**src/rtl/jtvigil_snd_pkg.sv**
```systemverilog
// Shared constants for the Vigilante sound-CPU command interface.
//  - Z80 IO port map of the sound side (low address byte)
//  - IM0 RST opcodes placed on the bus during interrupt acknowledge
//  - sample-fetch FSM state type
package jtvigil_snd_pkg;

    // IO ports seen by the sound Z80
    localparam logic [7:0] PORT_LATCH   = 8'h80;  // read: command byte from main CPU
    localparam logic [7:0] PORT_ADDR_LO = 8'h80;  // write: sample address bits 7:0
    localparam logic [7:0] PORT_ADDR_HI = 8'h81;  // write: sample address bits 15:8
    localparam logic [7:0] PORT_DAC     = 8'h82;  // write: DAC sample
    localparam logic [7:0] PORT_IRQ_ACK = 8'h83;  // write: clear the latch interrupt
    localparam logic [7:0] PORT_SMP     = 8'h84;  // read: fetch one sample byte

    // RST opcodes: each pending source pulls one bit of 8'hff low
    localparam logic [7:0] VEC_NONE  = 8'hff;  // RST 38h
    localparam logic [7:0] VEC_LATCH = 8'hdf;  // RST 18h
    localparam logic [7:0] VEC_YM    = 8'hef;  // RST 28h
    localparam logic [7:0] VEC_BOTH  = 8'hcf;  // RST 08h

    localparam logic [7:0] DAC_RESET = 8'h80;  // DAC mid-scale (silence)

    typedef enum logic [1:0] {
        SMP_IDLE,
        SMP_FETCH,
        SMP_HOLD
    } smp_state_t;

endpackage

```
**src/rtl/jtvigil_snd_smp.sv**
```systemverilog
// Sample-ROM fetch engine: address counter plus the IDLE/FETCH/HOLD FSM that
// stretches a Z80 read of the sample port with WAIT until the ROM answers.
// Ports:
//  clk, rst_n     clock, async active-low reset
//  fetch_req      sample-port read decoded this clk
//  bus_release    rd_n or iorq_n high: the CPU has ended its read
//  addr_lo_wr     one-clk strobe: load address bits 7:0 from wr_data
//  addr_hi_wr     one-clk strobe: load address bits 15:8 from wr_data
//  wr_data        sound Z80 data out
//  smp_ok         ROM data valid
//  smp_data       ROM data
//  smp_addr       ROM address (counter)
//  smp_cs         ROM request
//  wait_n         Z80 WAIT, low during a fetch
//  sdata          last fetched byte
//  hold           high in HOLD: sdata is being driven to the CPU
module jtvigil_snd_smp
    import jtvigil_snd_pkg::*;
#(
    parameter int SMP_AW = 16   // must be at least 16
)(
    input  logic              clk,
    input  logic              rst_n,
    input  logic              fetch_req,
    input  logic              bus_release,
    input  logic              addr_lo_wr,
    input  logic              addr_hi_wr,
    input  logic [7:0]        wr_data,
    input  logic              smp_ok,
    input  logic [7:0]        smp_data,
    output logic [SMP_AW-1:0] smp_addr,
    output logic              smp_cs,
    output logic              wait_n,
    output logic [7:0]        sdata,
    output logic              hold
);

    smp_state_t        state, state_nx;
    logic [SMP_AW-1:0] addr_nx;
    logic              cs_nx;
    logic              wait_nx;
    logic [7:0]        sdata_nx;

    // NOTE: sequential state is updated with non-blocking assignments only, so
    // every register samples the values from before this edge.
    always_ff @(posedge clk or negedge rst_n) begin
        if (!rst_n) begin
            state    <= SMP_IDLE;
            smp_addr <= '0;
            smp_cs   <= 1'b0;
            wait_n   <= 1'b1;
            sdata    <= 8'h00;
        end else begin
            state    <= state_nx;
            smp_addr <= addr_nx;
            smp_cs   <= cs_nx;
            wait_n   <= wait_nx;
            sdata    <= sdata_nx;
        end
    end

    // NOTE: every signal written here gets a default first, so no path through
    // the case statement can leave it unassigned and infer a latch.
    always_comb begin
        state_nx = state;
        addr_nx  = smp_addr;
        cs_nx    = smp_cs;
        wait_nx  = wait_n;
        sdata_nx = sdata;
        case (state)
            SMP_IDLE: begin
                // Address loads rebuild the counter from its low 16 bits so
                // anything above bit 15 is cleared.
                if (addr_lo_wr)
                    addr_nx = SMP_AW'({smp_addr[15:8], wr_data});
                else if (addr_hi_wr)
                    addr_nx = SMP_AW'({wr_data, smp_addr[7:0]});
                if (fetch_req) begin
                    // WAIT drops at the detecting edge, well before T2 ends.
                    state_nx = SMP_FETCH;
                    wait_nx  = 1'b0;
                    cs_nx    = 1'b1;
                end
            end
            SMP_FETCH: begin
                if (smp_ok) begin
                    state_nx = SMP_HOLD;
                    sdata_nx = smp_data;
                    wait_nx  = 1'b1;
                    cs_nx    = 1'b0;
                    addr_nx  = smp_addr + SMP_AW'(1);
                end
            end
            SMP_HOLD: begin
                if (bus_release)
                    state_nx = SMP_IDLE;
            end
            default: state_nx = SMP_IDLE;
        endcase
    end

    assign hold = (state == SMP_HOLD);

endmodule

```
**src/rtl/jtvigil_snd_if.sv**
```systemverilog
// Sound-CPU side of the main->sound command path for Vigilante.
// Captures the main CPU command byte, raises the sound Z80 IM0 interrupt
// (merged with the YM2151 IRQ into a single RST vector), decodes the sound
// IO ports and hosts the sample fetch engine and DAC register.
// Ports:
//  clk, rst_n              clock, async active-low reset
//  latch_wr, main_dout     main CPU command strobe (level) and data
//  A, iorq_n, m1_n, rd_n,
//  wr_n, cpu_dout          sound Z80 bus
//  ym_irq_n                YM2151 interrupt, active low
//  io_din                  data to the sound Z80 (IO reads, int-ack vector)
//  int_n, wait_n           sound Z80 INT and WAIT
//  smp_addr, smp_cs,
//  smp_data, smp_ok        sample ROM port
//  dac                     unsigned DAC sample
module jtvigil_snd_if
    import jtvigil_snd_pkg::*;
#(
    parameter int SMP_AW = 16
)(
    input  logic              clk,
    input  logic              rst_n,
    input  logic              latch_wr,
    input  logic [7:0]        main_dout,
    input  logic [7:0]        A,
    input  logic              iorq_n,
    input  logic              m1_n,
    input  logic              rd_n,
    input  logic              wr_n,
    input  logic [7:0]        cpu_dout,
    input  logic              ym_irq_n,
    output logic [7:0]        io_din,
    output logic              int_n,
    output logic              wait_n,
    output logic [SMP_AW-1:0] smp_addr,
    output logic              smp_cs,
    input  logic [7:0]        smp_data,
    input  logic              smp_ok,
    output logic [7:0]        dac
);

    logic       latch_wr_l;     // delayed strobe for edge detection
    logic       io_wr_l;        // IO write seen last clk
    logic [7:0] latch;
    logic       latch_irq;
    logic [7:0] sdata;
    logic       hold;

    logic latch_edge, io_cyc, int_ack, io_rd, io_wr, wr_stb;

    assign latch_edge = latch_wr & ~latch_wr_l;
    assign io_cyc     = ~iorq_n &  m1_n;
    assign int_ack    = ~iorq_n & ~m1_n;
    assign io_rd      = io_cyc & ~rd_n;
    assign io_wr      = io_cyc & ~wr_n;
    // Writes act only on the first clk of the IO write cycle.
    assign wr_stb     = io_wr & ~io_wr_l;

    always_ff @(posedge clk or negedge rst_n) begin
        if (!rst_n) begin
            latch_wr_l <= 1'b0;
            io_wr_l    <= 1'b0;
            latch      <= 8'h00;
            latch_irq  <= 1'b0;
            dac        <= DAC_RESET;
        end else begin
            latch_wr_l <= latch_wr;
            io_wr_l    <= io_wr;
            if (latch_edge)
                latch <= main_dout;
            // A new command wins over a same-clk acknowledge write.
            if (latch_edge)
                latch_irq <= 1'b1;
            else if (wr_stb && A == PORT_IRQ_ACK)
                latch_irq <= 1'b0;
            if (wr_stb && A == PORT_DAC)
                dac <= cpu_dout;
        end
    end

    assign int_n = ~(latch_irq | ~ym_irq_n);

    always_comb begin
        io_din = VEC_NONE;
        if (int_ack) begin
            case ({latch_irq, ~ym_irq_n})
                2'b11:   io_din = VEC_BOTH;
                2'b10:   io_din = VEC_LATCH;
                2'b01:   io_din = VEC_YM;
                default: io_din = VEC_NONE;
            endcase
        end else if (hold && !rd_n) begin
            io_din = sdata;
        end else if (io_rd && A == PORT_LATCH) begin
            io_din = latch;
        end
    end

    jtvigil_snd_smp #(.SMP_AW(SMP_AW)) u_smp (
        .clk         (clk),
        .rst_n       (rst_n),
        .fetch_req   (io_rd && A == PORT_SMP),
        .bus_release (rd_n | iorq_n),
        .addr_lo_wr  (wr_stb && A == PORT_ADDR_LO),
        .addr_hi_wr  (wr_stb && A == PORT_ADDR_HI),
        .wr_data     (cpu_dout),
        .smp_ok      (smp_ok),
        .smp_data    (smp_data),
        .smp_addr    (smp_addr),
        .smp_cs      (smp_cs),
        .wait_n      (wait_n),
        .sdata       (sdata),
        .hold        (hold)
    );

endmodule

```
**config.mk**
```make
export PLATFORM = asap7
export DESIGN_NAME = jtvigil_snd_if
export DESIGN_NICKNAME = d
export VERILOG_FILES = /design/src/rtl/jtvigil_snd_pkg.sv /design/src/rtl/jtvigil_snd_smp.sv /design/src/rtl/jtvigil_snd_if.sv
export SDC_FILE = /design/constraint.sdc
export NUM_CORES = 1
export LEC_CHECK = 0
export BUFFER_PORTS_ARGS = -buffer_cell BUFx4_ASAP7_75t_R
export CAP_MARGIN = 10
export CORE_MARGIN = 1
export CORE_UTILIZATION = 59
export CORNER = BC
export DETAILED_ROUTE_END_ITERATION = 10
export PLACE_DENSITY = 0.87
export SYNTH_ARGS = -nofsm -noshare
export SYNTH_HDL_FRONTEND = slang
export SYNTH_SLANG_ARGS = --single-unit
```
**constraint.sdc**
```tcl
# times in ps, capacitances in fF
create_clock -name clk -period 670 [get_ports clk]
set_input_delay 167.5 -clock clk [delete_from_list [all_inputs] [get_ports clk]]
set_output_delay 167.5 -clock clk [all_outputs]
set_load 2 [all_outputs]
```
==> results of run 1 <==
==> kinds of logic (layout without fill, tap and decap cells) <==
family	Yosys count	after routing
buf+inv	55	127
simple gates	94	94
other cells	1	47
flops	47	47
compound gates	86	86
==> cell usage in the layout (no fill, tap or decap), types with 7 or more instances in the layout <==
master	netlist	routed
NOR2x1	16	16
OA21x2	21	21
AO32x1	9	9
AO21x1	20	20
TIEHIx1	1	47
OR3x1	8	8
BUFx4	0	75
AOI22x1	8	8
AOI21x1	8	8
NAND2x1	30	30
OR4x1	7	7
OR2x2	14	14
INVx1	44	44
DFFASRHQNx1	47	47
==> Yosys cell counts <==
cell type and count:
OR3x1 8, AOI21x1 8, NAND2x1 30, AND5x1 2, OA31x2 1, AND3x1 6
NOR2x1 16, OR3x2 1, OR4x1 7, AO22x2 1, OR5x1 3, AND2x2 3
AO22x1 3, OAI21x1 5, NOR3x1 1, BUFx2 8, AO221x1 6, BUFx3 1
AND4x1 3, BUFx6f 1, OA21x2 21, TIEHIx1 1, DFFASRHQNx1 47, INVx1 44
AOI22x1 8, BUFx12f 1, OA211x2 2, OA22x2 2, AO21x1 20, OR2x2 14
AO32x1 9
==> worst max path at each step <==
stage | end | slack, ps | depth (start not counted)
floorplan | io_din[4] | 208 | 5
global placement | io_din[4] | 154 | 7
detailed placement | io_din[5] | 153 | 7
CTS | io_din[5] | 152 | 7
global route | io_din[5] | 144 | 7
finish | io_din[5] | 152 | 7
==> stage by stage <==
| step | cell area [um^2] | hold WS, ps |
|---|---|---|
| after floorplan | 41.3 | 37.0 |
| after global placement | 49.5 | 38.2 |
| after detailed placement | 49.5 | 38.4 |
| after CTS | 50.3 | 38.4 |
| after global routing | 50.3 | 39.3 |
| final | 50.3 | 38.6 |
==> power by group through the flow <==
| stage | logic (mW) | clock network (mW) | registers, mW |
|---|---|---|---|
| 6_report | 0.0479 | 0.0599 | 0.106 |
| 5_1_grt | 0.0502 | 0.0625 | 0.106 |
| 2_1_floorplan | 0.0259 | 0 | 0.107 |
| 3_5_place_dp | 0.0477 | 0 | 0.108 |
| 4_1_cts | 0.0479 | 0.0597 | 0.106 |
| 3_3_place_gp | 0.0472 | 0 | 0.108 |
==> flip-flops by register name, indices dropped and copies added, names as in the netlist <==
register        flops
latch               8
u_smp.wait_n        1
u_smp.state         2
u_smp.sdata         8
io_wr_l             1
latch_irq           1
latch_wr_l          1
u_smp.smp_cs        1
u_smp.smp_addr     16
dac                 8
==> layout make-up <==
class | instances | area, um^2 | share of cell area
multi-input cells | 180 | 18.4 | 0.366
inverters | 44 | 1.92 | 0.0383
repair buffers | 75 | 7.65 | 0.152
clock inverters | 2 | 0.175 | 0.00348
tie cells | 47 | 2.06 | 0.0409
flip-flops and latches | 47 | 17.8 | 0.354
clock buffers | 6 | 0.598 | 0.0119
well taps | 58 | 1.69 | 0.0336
==> routing by layer <==
layer | up-vias | global-route usage | share of wire
M7 | - | 0 | 0
M6 | 0 | 0 | 0
M5 | 0 | 0.0399 | 0.052
M4 | 51 | 0.0383 | 0.14
M3 | 242 | 0.196 | 0.48
M2 | 1614 | 0.236 | 0.33
M1 | 1163 | - | -
==> flow_summary_export.csv, run 1 <==
group,metric,value,unit
run_status,status,"finished clean",
placement,place_ws,153,ps
global_route,grt_max_degree,48,
placement,place_congestion,0.534,
global_route,grt_pass1_wl,1.36,mm
die,die_x,10.2,um
setup_path,crit_required,502,ps
yosys,yosys_warnings,1,
power,clock_power_share,0.280,
die,core_area,63.4,um^2
route,avgViaCountPerCell,6.69,
clocking,hold_buffers,0,
route,routed_wl,827,um
timing,rsz0062_at_grt,"false",
die,die_y,10.2,um
finish,fin_util,0.793,
global_route,grt_pass1_vias,2929,
yosys,syn_inst,283,
finish,area_delta_synth_final,28.2,%
power,p_switching,0.0683,mW
power,pwr-share-comb,0.224,
clocking,clock_latency,44,ps
power,irDropWorstVdd,1.17,mV
yosys,synth_comb_area_leader,"compound AO/OA/AOI/OAI gates",
clocking,ctsRootBufferMaster,"BUFx2",
setup_path,slowest_stage,"AND3x1",
yosys,yosysUniqueCellTypes,31,
power,p_leak,28.7,nW
clocking,cts_setup_buffers,0,
placement,dp.cells,451,
finish,nNetsFinal,441,
setup_path,path_common_cell,"BUFx4",
hold_path,hp-class,"register to register",
global_route,grt_overflow,0,
timing,tightestPinTransition,120,ps
setup_path,cp_data_arrival_time,351,ps
yosys,syn-cell-area,39.2,um^2
timing,slew-limit-headroom,0.626,
setup_path,r2r_start,"u_smp.state[0]$_DFFE_PN0P_",
clocking,cts_htree_levels,2,
hold_path,worstHoldEndpoint,"u_smp.smp_cs$_DFFE_PN0P_",
finish,post_layout_nonfiller_instances,459,
yosys,ys_ff_latch,47,
yosys,synth-seq-area-share,0.454,
timing,max_freq,1930,MHz
timing,fin_skew,5.27,ps
power,total_power,0.214,mW
setup_path,crit_family,"simple AND/OR/NAND/NOR gates",
clocking,cts_tree,"done",
yosys,synthAdderAreaFrac,0,
yosys,yosysTopAreaCell,"DFFASRHQNx1",
setup_path,r2r-end,"u_smp.smp_addr[1]$_DFFE_PN0P_",
route,dr_wl_m4,115,um
yosys,synth_top_area_frac,0.454,
yosys,synth_compound_area_frac,0.249,
global_route,grt.total_usage,0.103,
setup_path,crit_type,"input port to primary output",
clocking,clockBufferDepth,2,
setup_path,slowest_delay,50,ps
route,drc,0,
timing,finalCriticalPeriod,518,ps
hold_path,hold_depth,1,
power,switching_share,0.320,
route,wl_m2,269,um
setup_path,critPathLaunchType,"input port",
die,rows,29,
timing,setup-tns-final,0,ps
power,power_density,4250,mW/mm^2
route,vias,3070,
finish,drive_above_1_share,0.319,
timing,hold_viol_final,0,
timing,slew_violations,0,
setup_path,end_kind,"primary output",
finish,diodes,0,
run,cap_viol_max_count,0,
setup_path,worstSetupStartpoint,"rd_n",
route,wl_m3,398,um
setup_path,ff2ff_path_depth,5,
yosys,synth_xor_area_frac,0,
route,drtIter0Drc,96,
clocking,clock-sinks,47,
power,p_seq_frac,0.496,
power,intPower,0.145,mW
yosys,syn_avg_cell_area,0.139,um^2
placement,detailed_place_hpwl,633,um
route,dr.pass1.iters,4,
yosys,synthSimpleGateAreaFrac,0.219,
die,start_util,0.619,
placement,port_buffers,75,
clocking,numCtsBuffers,5,
timing,fin_ws,152,ps
finish,fill_cells,350,
route,wl_per_cell,1.80,um
timing,setup_violations,0,
yosys,synth.area.top_cells,"DFFASRHQNx1, NAND2x1, OA21x2, INVx1, AO21x1",
hold_path,worstHoldStart,"u_smp.smp_cs$_DFFE_PN0P_",
setup_path,crit_chain,"BUFx4, INVx1, AND3x1, NOR3x1, AO221x1, NAND2x1, BUFx4",
setup_path,cp_num_buf_inv,3,
die,dieArea,103,um^2
timing,period_share,0.774,
die,ios,76,
route,ant_nets,0,
setup_path,reg2reg_setup_slack,422,ps
clocking,path_clk_slew,32,ps
setup_path,cp_max_fo,10,
clocking,cts_resized,0,
(Power assumes the default switching activity.)
==> inputs of run 2 (changes only) <==
Settings changed: CORE_UTILIZATION 59 to 54, PLACE_DENSITY 0.87 to 0.8.
Clock period 670 ps to 530 ps, I/O delays scaled along.
==> run 2 against run 1 <==
  * Largest power group unchanged
  * Critical path type unchanged
  * Largest cell class unchanged
  * Power rose by 26%
  * Critical endpoint is now io_din[4]
  * Register-to-register slack got worse by 140 ps
  * Sequential share of layout area fell by 0.092 points
  * Flip-flop and latch count did not move
  * Clock-buffer cell count rose by 2
==> flow_summary_export.csv, run 2 (synthesis gave the netlist of run 1 again) <==
group,metric,value,unit
setup_path,slowest_delay,49,ps
setup_path,cp_data_arrival_time,316,ps
route,ant_nets,0,
timing,fin_skew,5.13,ps
timing,slew-limit-headroom,0.623,
timing,period_share,0.847,
route,drtIter0Drc,78,
die,dieArea,111,um^2
setup_path,slowest_stage,"AND3x1",
clocking,cts_setup_buffers,0,
placement,detailed_place_hpwl,638,um
route,dr.pass1.iters,4,
placement,port_buffers,75,
route,drc,0,
die,ios,76,
power,irDropWorstVdd,1.62,mV
timing,max_freq,2230,MHz
finish,largest_reg_flops,16,
die,rows,31,
route,avgViaCountPerCell,6.69,
global_route,grt_pass1_wl,1.35,mm
die,core_area,71.0,um^2
power,switching_share,0.302,
clocking,cts_tree,"done",
finish,fin_util,0.711,
route,wl_per_cell,1.79,um
setup_path,end_kind,"primary output",
clocking,clockBufferDepth,2,
timing,rsz0062_at_grt,"false",
power,p_leak,28.7,nW
setup_path,cp_max_fo,10,
setup_path,cp_num_buf_inv,3,
timing,setup_violations,0,
timing,finalCriticalPeriod,449,ps
power,pwr-share-comb,0.224,
global_route,grt.total_usage,0.0938,
power,power_density,5320,mW/mm^2
clocking,clock-sinks,47,
power,clock_power_share,0.277,
placement,place_congestion,0.550,
die,die_x,10.5,um
global_route,grt_overflow,0,
clocking,path_clk_slew,32,ps
setup_path,crit_family,"simple AND/OR/NAND/NOR gates",
timing,setup-tns-final,0,ps
setup_path,crit_type,"input port to primary output",
route,routed_wl,831,um
finish,final_common_cell,"BUFx4",
global_route,grt_pass1_vias,2869,
clocking,cts_resized,0,
finish,nNetsFinal,441,
route,vias,3097,
finish,area_delta_synth_final,28.5,%
clocking,ctsRootBufferMaster,"BUFx2",
global_route,grt_max_degree,48,
die,die_y,10.5,um
finish,diodes,0,
timing,tightestPinTransition,121,ps
clocking,clock_latency,41,ps
setup_path,critPathLaunchType,"input port",
finish,drive_above_1_share,0.319,
setup_path,crit_chain,"BUFx4, INVx1, AND3x1, NOR3x1, AO221x1, NAND2x1, BUFx4",
setup_path,crit_required,398,ps
timing,hold_viol_final,0,
run_status,status,"finished clean",
finish,final_cell_mix,"BUFx4, DFFASRHQNx1, TIEHIx1",
power,p_seq_frac,0.499,
clocking,cts_htree_levels,2,
power,intPower,0.187,mW
finish,top_register,"u_smp.smp_addr",
timing,slew_violations,0,
hold_path,hp-class,"register to register",
die,start_util,0.553,
clocking,numCtsBuffers,5,
power,p_switching,0.0811,mW
clocking,hold_buffers,0,
setup_path,path_common_cell,"BUFx4",
run,cap_viol_max_count,0,
run 2: final cells by class:
| type | instances | area (um^2) |
|---|---|---|
| Timing Repair Buffer | 75 | 7.65 |
| Sequential cell | 47 | 17.8 |
| Tap cell | 62 | 1.81 |
| Inverter | 44 | 1.92 |
| Tie cell | 47 | 2.06 |
| Fill cell | 394 | 20.5 |
| Clock buffer | 8 | 0.787 |
| Multi-Input combinational cell | 180 | 18.4 |
run 2: power by group through the flow:
| stage | sequential, mW | combinational [mW] | clock, mW |
|---|---|---|---|
| final | 0.134 | 0.0602 | 0.0743 |
| after global routing | 0.135 | 0.0628 | 0.0778 |
| after CTS | 0.134 | 0.0603 | 0.0740 |
| after detailed placement | 0.137 | 0.0603 | 0 |
| after global placement | 0.137 | 0.0594 | 0 |
| after floorplan | 0.135 | 0.0327 | 0 |
run 2: worst register-to-register path, stage delays in order, from the launching register on:
cell	delay, ps
DFFASRHQNx1	58
INVx1	19
AND2x2	40
AO32x1	72
OA21x2	28
OA22x2	16
run 2: layer usage:
metal / GRT usage / wire, um / vias up
M3: 0.192 / 415 / 214
M1: - / - / 1163
M2: 0.200 / 288 / 1675
M7: 0 / 0 / -
M4: 0.0360 / 89 / 45
M5: 0.0294 / 37 / 0
M6: 0 / 0 / 0
run 2: final timing paths:
path,startpoint,endpoint,slack [ps],cells past startpoint
setup / recovery,rd_n,io_din[4],81,7
min in group asynchronous,rst_n,u_smp.smp_addr[15]$_DFFE_PN0P_,95,1
max in group asynchronous,rst_n,u_smp.wait_n$_DFFE_PN1P_,374,1
hold / removal,u_smp.smp_cs$_DFFE_PN0P_,u_smp.smp_cs$_DFFE_PN0P_,41,1
hold reg to reg,u_smp.smp_cs$_DFFE_PN0P_,u_smp.smp_cs$_DFFE_PN0P_,41,1
setup reg to reg,u_smp.state[0]$_DFFE_PN0P_,u_smp.smp_addr[1]$_DFFE_PN0P_,286,5
run 2: per-stage QoR:
stage	total power, mW	setup slack, ps	hold WS, ps	cells	instance area (um^2)
2_1_floorplan	0.168	138	37.0	329	41.3
4_1_cts	0.268	81.8	39.9	463	50.4
5_1_grt	0.275	72.6	41.1	463	50.4
3_5_place_dp	0.197	82.1	39.3	455	49.6
3_3_place_gp	0.196	83.4	38.5	455	49.6
6_report	0.268	81.2	40.7	463	50.4
==> inputs of run 3 (changes only) <==
Clock period 530 ps to 420 ps, I/O delays scaled along.
==> run 3 against run 2 <==
  * Sequential share of layout area barely moved
  * Critical path type unchanged
  * Flip-flop and latch count unchanged
  * Largest power group unchanged
  * Power grew 25%
  * Wire length down 0.48%
  * Cell area hardly changed
  * Highest routed layer unchanged
  * Critical path depth unchanged
==> flow_summary_export.csv, run 3 (synthesis gave the netlist of run 1 again) <==
group,metric,value,unit
run_status,status,"finished clean",
route,avgViaCountPerCell,6.70,
timing,tightestPinTransition,123,ps
clocking,cts_htree_levels,2,
clocking,cts_resized,0,
timing,rsz0062_at_grt,"false",
setup_path,end_kind,"primary output",
global_route,grt_pass1_wl,1.37,mm
die,start_util,0.553,
clocking,numCtsBuffers,5,
global_route,grt_overflow,0,
die,die_x,10.5,um
clocking,ctsRootBufferMaster,"BUFx2",
route,dr.pass1.iters,3,
global_route,grt.total_usage,0.0951,
clocking,cts_tree,"done",
finish,final_common_cell,"BUFx4",
power,total_power,0.335,mW
die,rows,31,
setup_path,critPathLaunchType,"input port",
clocking,cts_setup_buffers,0,
placement,place_congestion,0.556,
setup_path,cp_data_arrival_time,277,ps
placement,port_buffers,75,
clocking,clock_latency,41,ps
route,vias,3107,
timing,whs,39.6,ps
power,power_density,6640,mW/mm^2
clocking,clockBufferDepth,2,
run,cap_viol_max_count,0,
finish,top_register,"u_smp.smp_addr",
route,drc,0,
timing,setup-tns-final,0,ps
placement,place_ws,38.2,ps
die,ios,76,
timing,period_share,0.910,
route,ant_nets,0,
die,die_y,10.5,um
route,drtIter0Drc,114,
placement,detailed_place_hpwl,635,um
die,core_area,71.0,um^2
clocking,clock-sinks,47,
hold_path,hp-class,"register to register",
finish,nNetsFinal,442,
power,p_leak,28.8,nW
timing,slew_violations,0,
timing,max_freq,2620,MHz
timing,hold_viol_final,0,
finish,drive_above_1_share,0.321,
die,dieArea,111,um^2
global_route,grt_max_degree,48,
power,irDropWorstVdd,1.98,mV
setup_path,cp_max_fo,8,
route,routed_wl,827,um
clocking,path_clk_slew,27,ps
timing,finalCriticalPeriod,382,ps
timing,slew-limit-headroom,0.616,
timing,fin_ws,37.8,ps
setup_path,crit_type,"input port to primary output",
timing,setup_violations,0,
finish,final_cell_mix,"BUFx4, DFFASRHQNx1, TIEHIx1",
clocking,hold_buffers,0,
setup_path,crit_required,315,ps
finish,diodes,0,
finish,final_area,50.5,um^2
finish,largest_reg_flops,16,
global_route,grt_pass1_vias,2976,
route,wl_per_cell,1.78,um
timing,fin_skew,4.77,ps
finish,area_delta_synth_final,28.6,%
placement,placed_cell_area,49.7,um^2
==> run 3: cell count changes in the layout (fill, tap and decap cells not counted) <==
cell    before  now
BUFx12       0    1
BUFx2        6    7
BUFx3        0    1
BUFx8        2    0
==> run 3: cell type report <==
| class | count | area (um^2) |
|---|---|---|
| inverter | 44 | 1.92 |
| clock buffer | 8 | 0.744 |
| fill | 431 | 20.5 |
| multi-input combinational | 180 | 18.4 |
| tie | 47 | 2.06 |
| timing repair buffer | 76 | 7.74 |
| sequential | 47 | 17.8 |
| tap | 62 | 1.81 |
==> run 3: power by group <==
group          leakage [nW]  switching (mW)  internal, mW
clock                 0.533          0.0524        0.0383
sequential             5.66          0.0150         0.154
combinational          22.6          0.0338        0.0418
==> run 3: worst paths after layout <==
| path | from | endpoint | slack (ps) | cells after the start |
|---|---|---|---|---|
| setup / recovery | A[4] | io_din[4] | 38 | 7 |
| min in group asynchronous | rst_n | u_smp.smp_addr[15]$_DFFE_PN0P_ | 74 | 1 |
| max in group asynchronous | rst_n | u_smp.wait_n$_DFFE_PN1P_ | 298 | 1 |
| setup reg to reg | u_smp.state[0]$_DFFE_PN0P_ | u_smp.smp_addr[1]$_DFFE_PN0P_ | 180 | 5 |
| hold reg to reg | u_smp.smp_cs$_DFFE_PN0P_ | u_smp.smp_cs$_DFFE_PN0P_ | 40 | 1 |
| hold / removal | u_smp.smp_cs$_DFFE_PN0P_ | u_smp.smp_cs$_DFFE_PN0P_ | 40 | 1 |
==> run 3: critical path, cell delays in order <==
cell and delay (ps):
BUFx4 17, OR2x2 17, OR5x1 44, NOR3x1 37, AO221x1 30, NAND2x1 7, BUFx4 19
==> run 3: per-layer routing <==
metal / share of wire / wire length [um] / up-vias / track usage
M3: 0.49 / 408 / 214 / 0.194
M7: 0 / 0 / - / 0
M5: 0.048 / 40 / 0 / 0.0371
M6: 0 / 0 / 0 / 0
M2: 0.33 / 277 / 1683 / 0.198
M1: - / - / 1165 / -
M4: 0.12 / 100 / 45 / 0.0356
==> run 3: metrics by stage <==
stage,cells,utilization
global placement,456,0.701
detailed placement,456,0.701
global route,464,0.711
finish,464,0.711
floorplan,329,-
CTS,464,0.711
